==> config.mk <==
export PLATFORM = ihp-sg13g2
export DESIGN_NAME = serial_fifo_slave
export DESIGN_NICKNAME = d
export VERILOG_FILES = /design/src/rtl/serial_fifo_slave.sv
export SDC_FILE = /design/constraint.sdc
export NUM_CORES = 1
export LEC_CHECK = 0
export ABC_CLOCK_PERIOD_IN_PS = 2700
export BUFFER_PORTS_ARGS = -buffer_cell sg13g2_buf_2
export CAP_MARGIN = 5
export CORE_AREA = 18 18 249 252
export DETAILED_ROUTE_END_ITERATION = 12
export DIE_AREA = 0 0 267 270
export GPL_ROUTABILITY_DRIVEN = 0
export PLACE_DENSITY_LB_ADDON = 0.3
export SYNTH_ARGS = -nofsm -noshare
export SYNTH_HDL_FRONTEND = slang
export SYNTH_SLANG_ARGS = --single-unit
==> constraint.sdc <==
create_clock -name clk_bus -period 2.7 [get_ports clk_bus]
set_clock_uncertainty 0.05 [all_clocks]
set_input_delay 0.135 -clock clk_bus [delete_from_list [all_inputs] [get_ports clk_bus]]
set_output_delay 0.135 -clock clk_bus [all_outputs]
set_load 0.01 [all_outputs]
==> src/rtl/serial_fifo_slave.sv <==
// ============================================================================
// Module   : serial_fifo_slave
// Brief    : Wishbone slave with RX/TX byte FIFOs bridging the bus to a UART
//            pair. Optional interrupt output under macro SERIAL_FIFO_IRQ_EN.
// Revision : 1.0 - initial release
// ============================================================================
`default_nettype none

module serial_fifo_slave #(
  parameter int RX_DEPTH_LOG2 = 4,
  parameter int TX_DEPTH_LOG2 = 4
) (
  input  logic        clk_bus,
  input  logic        rst_bus_n,
  input  logic [31:0] dat_i,
  output logic [31:0] dat_o,
  input  logic [31:0] adr_i,
  input  logic [3:0]  sel_i,
  input  logic        cyc_i,
  input  logic        stb_i,
  input  logic        we_i,
  output logic        ack_o,
  output logic        err_o,
  output logic        rty_o,
  output logic        stall_o,
  input  logic [7:0]  uart_dat_i,
  input  logic        uart_ready,
  output logic [7:0]  uart_dat_o,
  output logic        uart_start,
  input  logic        uart_busy
`ifdef SERIAL_FIFO_IRQ_EN
  ,
  output logic        irq_o
`endif
);

  localparam int c_rx_depth = 1 << RX_DEPTH_LOG2;
  localparam int c_tx_depth = 1 << TX_DEPTH_LOG2;
  localparam logic [RX_DEPTH_LOG2:0] c_rx_full = (RX_DEPTH_LOG2 + 1)'(c_rx_depth);
  localparam logic [TX_DEPTH_LOG2:0] c_tx_full = (TX_DEPTH_LOG2 + 1)'(c_tx_depth);

  typedef enum logic [1:0] {
    ST_IDLE   = 2'd0,
    ST_LAUNCH = 2'd1,
    ST_DRAIN  = 2'd2
  } state_t;

  logic [7:0]               r_rx_mem [c_rx_depth];
  logic [RX_DEPTH_LOG2-1:0] r_rx_wptr, r_rx_rptr;
  logic [RX_DEPTH_LOG2:0]   r_rx_count;
  logic [7:0]               r_tx_mem [c_tx_depth];
  logic [TX_DEPTH_LOG2-1:0] r_tx_wptr, r_tx_rptr;
  logic [TX_DEPTH_LOG2:0]   r_tx_count;

  logic       r_ovr, r_ack, r_err, r_rty, r_tx_avail;
  logic [3:0] r_timer;
  logic [1:0] r_en;
  state_t     r_state;

  logic        w_req, w_rx_empty, w_rx_full, w_tx_empty, w_tx_full, w_tx_idle;
  logic        w_rx_pop, w_rx_push, w_ovr_set, w_tx_push, w_tx_pop, w_ovr_clr;
  logic [1:0]  w_off;
  logic [31:0] w_status, w_ctrl_rd;
  logic        w_unused;

  assign w_req      = cyc_i & stb_i;
  assign w_off      = adr_i[3:2];
  assign w_rx_empty = (r_rx_count == '0);
  assign w_rx_full  = (r_rx_count == c_rx_full);
  assign w_tx_empty = (r_tx_count == '0);
  assign w_tx_full  = (r_tx_count == c_tx_full);
  assign w_tx_idle  = w_tx_empty & (r_state == ST_IDLE);

  // A pop frees a slot for a same-cycle push, so a full RX FIFO only
  // overruns when no bus read is draining it on that edge.
  assign w_rx_pop  = w_req & ~we_i & (w_off == 2'd0) & ~w_rx_empty;
  assign w_rx_push = uart_ready & (~w_rx_full | w_rx_pop);
  assign w_ovr_set = uart_ready & w_rx_full & ~w_rx_pop;
  assign w_ovr_clr = w_req & we_i & (w_off == 2'd2) & dat_i[3];
  assign w_tx_push = w_req & we_i & (w_off == 2'd0) & ~w_tx_full;
  assign w_tx_pop  = (r_state == ST_IDLE) & r_tx_avail & ~w_tx_empty & ~uart_busy;

  assign w_status = {8'h00, 8'(r_tx_count), 8'(r_rx_count), 4'h0,
                     r_ovr, w_tx_idle, ~w_tx_full, ~w_rx_empty};
`ifdef SERIAL_FIFO_IRQ_EN
  assign w_ctrl_rd = {30'd0, r_en};
`else
  assign w_ctrl_rd = 32'd0;
`endif

  assign ack_o    = r_ack & cyc_i;
  assign err_o    = r_err & cyc_i;
  assign rty_o    = r_rty & cyc_i;
  assign stall_o  = 1'b0;
  assign w_unused = ^{dat_i[31:8], adr_i[31:4], adr_i[1:0], sel_i};

  always_ff @(posedge clk_bus) begin
    if (w_rx_push) r_rx_mem[r_rx_wptr] <= uart_dat_i;
    if (w_tx_push) r_tx_mem[r_tx_wptr] <= dat_i[7:0];
  end

  always_ff @(posedge clk_bus or negedge rst_bus_n) begin
    if (!rst_bus_n) begin
      r_rx_wptr  <= '0;
      r_rx_rptr  <= '0;
      r_rx_count <= '0;
      r_tx_wptr  <= '0;
      r_tx_rptr  <= '0;
      r_tx_count <= '0;
      r_ovr      <= 1'b0;
      r_ack      <= 1'b0;
      r_err      <= 1'b0;
      r_rty      <= 1'b0;
      r_en       <= 2'b00;
      dat_o      <= '0;
    end else begin
      r_ack <= 1'b0;
      r_err <= 1'b0;
      r_rty <= 1'b0;
      if (w_rx_push) r_rx_wptr <= r_rx_wptr + 1'b1;
      if (w_rx_pop)  r_rx_rptr <= r_rx_rptr + 1'b1;
      if (w_rx_push & ~w_rx_pop) r_rx_count <= r_rx_count + 1'b1;
      else if (~w_rx_push & w_rx_pop) r_rx_count <= r_rx_count - 1'b1;
      if (w_tx_push) r_tx_wptr <= r_tx_wptr + 1'b1;
      if (w_tx_pop)  r_tx_rptr <= r_tx_rptr + 1'b1;
      if (w_tx_push & ~w_tx_pop) r_tx_count <= r_tx_count + 1'b1;
      else if (~w_tx_push & w_tx_pop) r_tx_count <= r_tx_count - 1'b1;
      if (w_ovr_set)      r_ovr <= 1'b1;
      else if (w_ovr_clr) r_ovr <= 1'b0;
      if (w_req) begin
        case (w_off)
          2'd0: begin
            if (we_i) begin
              r_ack <= ~w_tx_full;
              r_rty <= w_tx_full;
            end else begin
              r_ack <= 1'b1;
              dat_o <= w_rx_empty ? 32'd0 : {24'd0, r_rx_mem[r_rx_rptr]};
            end
          end
          2'd1: begin
            r_ack <= ~we_i;
            r_err <= we_i;
            if (!we_i) dat_o <= w_status;
          end
          2'd2: begin
            r_ack <= 1'b1;
            if (!we_i) dat_o <= w_ctrl_rd;
`ifdef SERIAL_FIFO_IRQ_EN
            if (we_i) r_en <= dat_i[1:0];
`endif
          end
          default: r_err <= 1'b1;
        endcase
      end
    end
  end

  // r_tx_avail lags the count by one edge, which sets the write-to-start
  // latency at two cycles.
  always_ff @(posedge clk_bus or negedge rst_bus_n) begin
    if (!rst_bus_n) begin
      r_state    <= ST_IDLE;
      r_timer    <= 4'd0;
      r_tx_avail <= 1'b0;
      uart_start <= 1'b0;
      uart_dat_o <= 8'd0;
    end else begin
      uart_start <= 1'b0;
      r_tx_avail <= ~w_tx_empty;
      case (r_state)
        ST_IDLE: begin
          if (w_tx_pop) begin
            uart_dat_o <= r_tx_mem[r_tx_rptr];
            uart_start <= 1'b1;
            r_timer    <= 4'd0;
            r_state    <= ST_LAUNCH;
          end
        end
        ST_LAUNCH: begin
          if (uart_busy)              r_state <= ST_DRAIN;
          else if (r_timer == 4'hF)   r_state <= ST_IDLE;
          else                        r_timer <= r_timer + 4'd1;
        end
        ST_DRAIN: begin
          if (!uart_busy) r_state <= ST_IDLE;
        end
        default: r_state <= ST_IDLE;
      endcase
    end
  end

`ifdef SERIAL_FIFO_IRQ_EN
  logic r_irq;
  always_ff @(posedge clk_bus or negedge rst_bus_n) begin
    if (!rst_bus_n) r_irq <= 1'b0;
    else            r_irq <= (r_en[0] & ~w_rx_empty) | (r_en[1] & w_tx_idle);
  end
  assign irq_o = r_irq;
`endif

endmodule

`default_nettype wire

==> Word-level counts from Yosys, hierarchy flattened <==
Memories as Yosys holds them, arrays and structs flattened. A register that Yosys moved wholly into a read port is not among the register bits.
Index checks and enable logic that the tools add are counted.
{ "op_classes": {"n_div": 0, "n_addsub": 9, "eq_ne": 15, "reduce_logical": 15, "bitwise_logic": 34, "n_mul": 0, "muxes": 34, "order_cmp": 0, "shift": 0} }
{ "ops": {"columns": ["cell", "n"], "rows": [
  ["$mux W32", 3],
  ["$pmux W32 S3", 1],
  ["$and A1 B1 Y1", 23],
  ["$add A4 B1 Y4 const B", 5],
  ["$mux W5", 4],
  ["$mux W1", 14],
  ["$ne A2 B2 Y1 const B", 7],
  ["$mux W4", 3],
  ["$add A5 B1 Y5 const B", 2],
  ["$eq A5 B5 Y1 const B", 2],
  ["$logic_not A5 Y1", 2],
  ["$not A1 Y1", 10],
  ["$sub A5 B1 Y5 const B", 2],
  ["$mux W2", 4],
  ["$mux W8", 1],
  ["$pmux W4 S2", 1],
  ["$reduce_bool A2 Y1", 4],
  ["$pmux W2 S3", 1],
  ["$reduce_and A5 Y1", 1],
  ["$eq A2 B1 Y1 const B", 2],
  ["$eq A2 B2 Y1 const B", 2],
  ["$eq A4 B4 Y1 const B", 1],
  ["$logic_not A2 Y1", 2],
  ["$reduce_and A4 Y1", 1],
  ["other kinds (9)", 9]
]} }
{ "totals": {"reg_bits": 70, "in_bits": 83, "word_cells": 124, "mem_count": 2, "output_inout_bits": 45, "mem_bits_ro": 0, "latch_bits": 0, "ramBits": 256} }
{ "mem_list": {"columns": ["name", "words", "word_bits", "read_ports", "rd_ports_with_merged_regs", "wr", "line", "rtl"], "rows": [
  ["r_rx_mem", 16, 8, 1, 0, 1, "48", "logic [7:0] r_rx_mem [c_rx_depth];"],
  ["r_tx_mem", 16, 8, 1, 1, 1, "51", "logic [7:0] r_tx_mem [c_tx_depth];"]
]} }

==> Longest topological paths before layout <==
Gate-level depths: netlist (run 1).
{ "depth": {"depth_word": 10, "depth_mapped": 9, "ltp_nobuf": 5} }

==> Least setup slack after synthesis (run 1) <==
Ideal clock, no wire load.
{ "synth_path": {"path_kind": "register -> register", "startpoint": "reg r_tx_rptr[0]", "endpoint": "reg uart_dat_o[0] (read register of r_tx_mem)", "period_less_slack_ns": 1.303, "setup_ns": 0.122, "path_slack_ns": 1.397, "path_stages_with_launch": 6, "path_buffers": 2, "arrival_time_ns": 1.132, "t_required_ns": 2.528, "cell_sequence": "dfrbpq_1 buf_2 buf_2 mux4_1 mux4_1 mux2_1"} }
{ "synth_lines": {"columns": ["element", "line", "rtl"], "rows": [
  ["start, declared", "52", "logic [TX_DEPTH_LOG2-1:0] r_tx_wptr, r_tx_rptr;"],
  ["start signal, assigned", "125", "if (w_tx_pop) r_tx_rptr <= r_tx_rptr + 1'b1;"],
  ["end, declared", "28", "output logic [7:0] uart_dat_o,"]
]} }

==> Worst setup path in the final report (run 1) <==
{ "layout_path": {"startpoint": "in cyc_i", "endpoint": "mem r_tx_mem[15][1]"} }
{ "layout_between": {"elab_chain_len": 6} }
{ "layout_lines": {"columns": ["element", "line", "rtl"], "rows": [
  ["start, declared", "19", "input logic cyc_i,"],
  ["$and A1 B1 Y1", "66", "assign w_req = cyc_i & stb_i;"],
  ["$and A1 B1 Y1 (3 in series)", "80", "assign w_tx_push = w_req & we_i & (w_off == 2'd0) & ~w_tx_full;"],
  ["$mux W1", "99", "if (w_tx_push) r_tx_mem[r_tx_wptr] <= dat_i[7:0];"],
  ["$mux W1 (not written as such)", "99", null],
  ["end, declared", "51", null]
]} }
Every way passes these cells.

==> impl_metrics.json, run 1 <==
{
  "antenna_found_initial": 0,
  "power.switching_mw": 3.22,
  "synthFlopType": "dfrbpq_1",
  "syn_to_final_growth_pct": 15.1,
  "setup_tns_ns": 0,
  "syn_inst": 1072,
  "cts_hold_buf": 17,
  "clk_pin_slew_worst_paths_ns": 0.02,
  "r2r-end": "r_tx_mem[15][1]$_DFFE_PP_",
  "hold_start": "we_i",
  "grt_pass1_vias": 9558,
  "cts_inserted_buffers": 49,
  "layout_common_cells": "dfrbpq_1, mux2_1, tiehi, buf_1, mux4_1",
  "hpwl_um": 32500,
  "rsz0062_at_grt": "no",
  "cts_resized": 0,
  "grt_pass1_wl_um": 69200,
  "combPwrFrac_pct": 21.6,
  "swShare_pct": 19.8,
  "fmax_mhz": 517,
  "diodes": 0,
  "wl_per_cell_um": 31.4,
  "nWellTaps": 0,
  "start_util_pct": 51.5,
  "post-cts-setup-buffer-count": 0,
  "die_area_mm2": 0.0721,
  "finalCritPeriodShare_pct": 71.6,
  "synth_top_area_share_pct": 57.3,
  "leakagePower_nw": 1570,
  "min_period_ns": 1.93,
  "cts_max_level": 3,
  "crit_type": "in2reg",
  "cap_violations": 0,
  "min_path_cells": 3,
  "root_buffer": "buf_8",
  "vias_per_cell": 6.12,
  "synth_area_leaders": "dfrbpq_1, mux2_1, mux4_1",
  "clockBufferDepth": 3,
  "yosysTopAreaCell": "dfrbpq_1",
  "synth-seq-cells": 320,
  "crit_required_ns": 2.83,
  "drc_errors": 0,
  "coreArea_mm2": 0.0531,
  "dr.first_iter.drc_count": 449,
  "start_kind": "input port",
  "peakVddDrop_mv": 5.84,
  "metal3WireLength_um": 20700,
  "clkLatencyLatePin_ns": 0.31,
  "layout-drive-gt1-share_pct": 8.14,
  "routed_wl_um": 44800,
  "routed-via-count": 8720,
  "antenna_left": 0,
  "layout.nets": 1510,
  "hold_viol": 0,
  "avgSynthCellArea_um2": 25.5,
  "drt-metal2-wl_um": 23400,
  "clkPwrFrac_pct": 22.8,
  "drv_slew": 0,
  "syn_area_mm2": 0.0274,
  "pwr-share-seq_pct": 55.7,
  "cts_tree": "built",
  "worst_pin_slew_ns": 0.533,
  "drt_first_pass_iters": 4,
  "grt_overflow": 0,
  "grt_max_degree": 9,
  "endpoint_kind": "flop",
  "rows": 61,
  "setup_slack_ns": 0.767,
  "min_to": "r_ack$_DFF_PN0_",
  "grt_usage_pct": 8.18,
  "wl_metal4_um": 690,
  "cp.arrival_ns": 2.07,
  "ios": 128,
  "yosys_warnings": 1,
  "cts_num_sinks": 320,
  "post-route-util_pct": 59.3,
  "worstRegToRegCells": 5,
  "synth_cell_types": 35,
  "r2r-start": "r_tx_count[0]$_DFFE_PN0P_",
  "crit_fanout": 8,
  "run_status": "complete, no violations",
  "layout_commonest_cell": "dfrbpq_1",
  "synth-seq-area-share_pct": 57.3,
  "r2r_slack_ns": 0.89,
  "internal_power_mw": 13.0,
  "place_ws_ns": 0.801,
  "drv_fanout": 0,
  "portBuffers": 54,
  "die_w_um": 267,
  "relSlewSlack_pct": 78.7,
  "dieHeight_um": 270,
  "hp-class": "in2reg",
  "p_per_area_mw_per_mm2": 517,
  "n_fill_cell": 2526,
  "report.final.setup_viol": 0
}
final cells by class:
| class | instances | area, µm² | area share (%) |
|---|---|---|---|
| Tie cell | 271 | 1970 | 6.25 |
| Inverter | 32 | 174 | 0.553 |
| Multi-Input combinational cell | 584 | 10100 | 32.2 |
| Clock buffer | 49 | 2030 | 6.44 |
| Timing Repair Buffer | 169 | 1500 | 4.77 |
| Sequential cell | 320 | 15700 | 49.8 |
registers in the layout, summed over array words and instances (netlist names):
register and flops:
r_state 2, r_tx_avail 1, r_err 1, dat_o 18, r_ovr 1, uart_start 1, r_rty 1, r_rx_rptr 4
r_tx_rptr 4, uart_dat_o 8, r_ack 1, r_tx_mem 128, r_tx_wptr 4, r_rx_count 5, r_rx_mem 128, r_timer 4
r_tx_count 5, r_rx_wptr 4
critical path: stages:
cell	delay, ns
dlygate4sd3_1	0.34
buf_2	0.11
nand3_1	0.14
nor2_2	0.14
nand4_1	0.40
nor3_2	0.53
mux2_1	0.26
worst max path at each step:
stage,start,end,cells past startpoint
finish,cyc_i,r_tx_mem[15][1]$_DFFE_PP_,7
global route,cyc_i,r_tx_mem[15][1]$_DFFE_PP_,7
CTS,cyc_i,r_tx_mem[15][1]$_DFFE_PP_,7
detailed placement,adr_i[2],r_tx_mem[15][1]$_DFFE_PP_,6
global placement,adr_i[2],r_tx_mem[15][5]$_DFFE_PP_,6
floorplan,r_tx_rptr[0]$_DFFE_PN0P_,uart_dat_o[0]$_DFFE_PN0P_,5
kinds of logic after synthesis:
| kind of cell | count (synthesis) | share of synthesized area [%] |
|---|---|---|
| AO/OA/AOI/OAI | 60 | 2.27 |
| multiplexers | 353 | 28.5 |
| other | 2 | 0.0531 |
| AND/OR/NAND/NOR | 146 | 4.94 |
| flip-flops | 320 | 57.3 |
| buffers and inverters | 166 | 5.57 |
| XOR/XNOR | 25 | 1.33 |
Yosys cell counts (all sizes together), types with 13 or more instances:
cell	instances
nand3	20
nand2	27
nand2b	13
inv	32
dfrbpq	320
nor2	31
buf	134
xnor2	20
mux4	70
mux2	283
o21ai	18
a22oi	23
per-layer routing:
layer | up-vias | share of wire (%) | global-route usage [%]
Metal5 | - | 0 | 0
Metal4 | 0 | 1.5 | 0
Metal3 | 103 | 46 | 13.6
Metal2 | 4049 | 52 | 19.8
Metal1 | 4568 | - | -
per-stage QoR:
step	cell area, µm²	power, mW	hold WS (ns)	cells
after floorplan	29300	11.8	0.181	1341
after global placement	29100	12.5	0.237	1357
after detailed placement	29100	12.6	0.235	1357
after CTS	31400	16.3	0.000479	1423
after global routing	31500	16.8	0.0379	1425
final	31500	16.3	0.0597	1425
power by group through the flow:
stage	combinational (mW)	sequential (mW)	clock [mW]
after floorplan	3.05	8.79	0
after global placement	3.43	9.07	0
after detailed placement	3.47	9.11	0
after CTS	3.51	9.06	3.74
after global routing	3.77	9.17	3.90
final	3.51	9.05	3.71
No activity file was read; power rests on OpenSTA's default activity.
==> run 2, diff against run 1 <==
--- a/config.mk
+++ b/config.mk
@@ -5,7 +5,7 @@
 export SDC_FILE = /design/constraint.sdc
 export NUM_CORES = 1
 export LEC_CHECK = 0
-export ABC_CLOCK_PERIOD_IN_PS = 2700
+export ABC_CLOCK_PERIOD_IN_PS = 1700
 export BUFFER_PORTS_ARGS = -buffer_cell sg13g2_buf_2
 export CAP_MARGIN = 5
 export CORE_AREA = 18 18 249 252
==> constraint.sdc (replaced) <==
create_clock -name clk_bus -period 1.7 [get_ports clk_bus]
set_clock_uncertainty 0.05 [all_clocks]
set_input_delay 0.085 -clock clk_bus [delete_from_list [all_inputs] [get_ports clk_bus]]
set_output_delay 0.085 -clock clk_bus [all_outputs]
set_load 0.01 [all_outputs]
==> run 2 against run 1 <==
Against the previous run: routed wire length is 2.8% higher; final area is 1.5% higher; largest power group unchanged; largest cell class unchanged; critical path depth is 2 higher; flip-flop and latch count stayed put; highest routed layer unchanged; sequential share of layout area is 0.75 points lower; combinational power is 65% higher; setup slack worse by 0.66 ns; first-iteration DRC count is 24% lower.
==> impl_metrics.json, run 2 (same netlist as run 1, synthesis figures left out) <==
{
  "run_status": "complete, no violations",
  "relSlewSlack_pct": 82.5,
  "final_cells": 1459,
  "leakagePower_nw": 1560,
  "clkLatencyLatePin_ns": 0.31,
  "dieHeight_um": 270,
  "antenna_left": 0,
  "finalCritPeriodShare_pct": 93.4,
  "clk_pin_slew_worst_paths_ns": 0.02,
  "r2r-end": "r_rx_mem[0][7]$_DFFE_PP_",
  "rsz0062_at_grt": "no",
  "largest_registers": "r_rx_mem: 128 flops, r_tx_mem: 128 flops, dat_o: 18 flops",
  "fmax_mhz": 630,
  "drv_fanout": 0,
  "grt_max_degree": 9,
  "worst_pin_slew_ns": 0.438,
  "wl_metal4_um": 748,
  "wl_per_cell_um": 31.5,
  "die_w_um": 267,
  "layout_commonest_cell": "dfrbpq_1",
  "hp-class": "in2reg",
  "crit_fanout": 8,
  "clockBufferDepth": 3,
  "place_area_mm2": 0.0296,
  "hold_start": "adr_i[2]",
  "endpoint_kind": "flop",
  "portBuffers": 54,
  "hold_viol": 0,
  "crit_required_ns": 1.83,
  "start_util_pct": 51.5,
  "grt_usage_pct": 8.37,
  "n_fill_cell": 2504,
  "cap_violations": 0,
  "nWellTaps": 0,
  "drc_errors": 0,
  "layout-drive-gt1-share_pct": 11.1,
  "cts_max_level": 3,
  "antenna_found_initial": 0,
  "peakVddDrop_mv": 17.5,
  "worstRegToRegCells": 6,
  "r2r_slack_ns": 0.12,
  "layout_common_cells": "dfrbpq_1, mux2_1, tiehi, buf_2, buf_1",
  "r2r-start": "r_rx_count[3]$_DFFE_PN0P_",
  "grt_overflow": 0,
  "vias_per_cell": 6.01,
  "fin_area_mm2": 0.0320,
  "metal3WireLength_um": 20800,
  "drv_slew": 0,
  "ios": 128,
  "post-route-util_pct": 60.2,
  "grt_pass1_vias": 9594,
  "min_path_cells": 4,
  "die_area_mm2": 0.0721,
  "min_period_ns": 1.59,
  "syn_to_final_growth_pct": 16.9,
  "coreArea_mm2": 0.0531,
  "crit_type": "in2reg",
  "report.final.setup_viol": 0,
  "root_buffer": "buf_8",
  "cp.arrival_ns": 1.72,
  "start_kind": "input port",
  "dp.cells": 1391,
  "routed-via-count": 8766,
  "drt_first_pass_iters": 4,
  "grt_pass1_wl_um": 70700,
  "cts_inserted_buffers": 49,
  "diodes": 0,
  "setup_tns_ns": 0,
  "multi_input_area_mm2": 0.0101,
  "drt-metal2-wl_um": 24500,
  "cts_num_sinks": 320,
  "hpwl_um": 33700,
  "routed_wl_um": 46000,
  "layout.nets": 1544,
  "cts_resized": 0,
  "seqCellArea_mm2": 0.0157,
  "min_to": "r_ack$_DFF_PN0_",
  "dr.first_iter.drc_count": 341,
  "rows": 61,
  "cts_tree": "built",
  "p_per_area_mw_per_mm2": 814
}
run 2: cell types whose count changed in the layout (fill, tap and decap cells not counted):
| cell | previous run | this run |
|---|---|---|
| buf_2 | 56 | 86 |
| buf_1 | 94 | 84 |
| buf_8 | 9 | 18 |
| buf_4 | 0 | 7 |
| dlygate4sd3_1 | 19 | 17 |
run 2: what timing repair did:
item | 4_1_cts | 5_1_grt
setup buffers | 0 | 2
setup endpoints to repair | 0 | 8
hold buffers | 16 | 1
hold endpoints to repair | 36 | 1
run 2: worst max path at each step:
stage | cells past startpoint | startpoint | end
after floorplan | 5 | r_tx_rptr[0]$_DFFE_PN0P_ | uart_dat_o[0]$_DFFE_PN0P_
after global placement | 6 | adr_i[2] | r_tx_mem[14][1]$_DFFE_PP_
after detailed placement | 6 | adr_i[2] | r_tx_mem[14][1]$_DFFE_PP_
after CTS | 7 | we_i | r_tx_mem[14][1]$_DFFE_PP_
after global routing | 6 | r_rx_count[3]$_DFFE_PN0P_ | r_rx_mem[0][7]$_DFFE_PP_
final | 9 | adr_i[3] | r_rx_mem[1][4]$_DFFE_PP_
run 2: layout make-up:
class | instances | share of cell area (%)
clock buffers | 49 | 6.34
multi-input cells | 584 | 31.7
inverters | 32 | 0.545
repair buffers | 203 | 6.20
tie cells | 271 | 6.15
flip-flops and latches | 320 | 49.0
run 2: per-layer routing:
metal	track usage [%]	up-vias	share of wire, %
Metal5	0	-	0
Metal4	0	0	1.6
Metal3	13.6	85	45
Metal2	20.6	4046	53
Metal1	-	4635	-
run 2: critical path: stages:
cell           delay [ns]
dlygate4sd3_1        0.36
buf_2                0.11
or2_1                0.14
buf_1                0.14
or2_1                0.15
nand2_2              0.08
nand3_1              0.33
buf_8                0.19
mux2_1               0.14
run 2: per-stage QoR:
stage / setup WS (ns) / total power, mW / hold WS (ns)
floorplan: 0.397 / 18.8 / 0.131
global placement: 0.122 / 20.0 / 0.223
detailed placement: 0.0651 / 20.2 / 0.221
CTS: 0.0136 / 26.1 / 0.00123
global route: 0.00441 / 26.9 / 0.00948
finish: 0.112 / 26.0 / 0.0344
run 2: power by group:
group          switching (mW)  internal, mW
sequential              0.971          13.4
clock                    2.10          3.80
combinational            2.09          3.68
total                    5.16          20.8
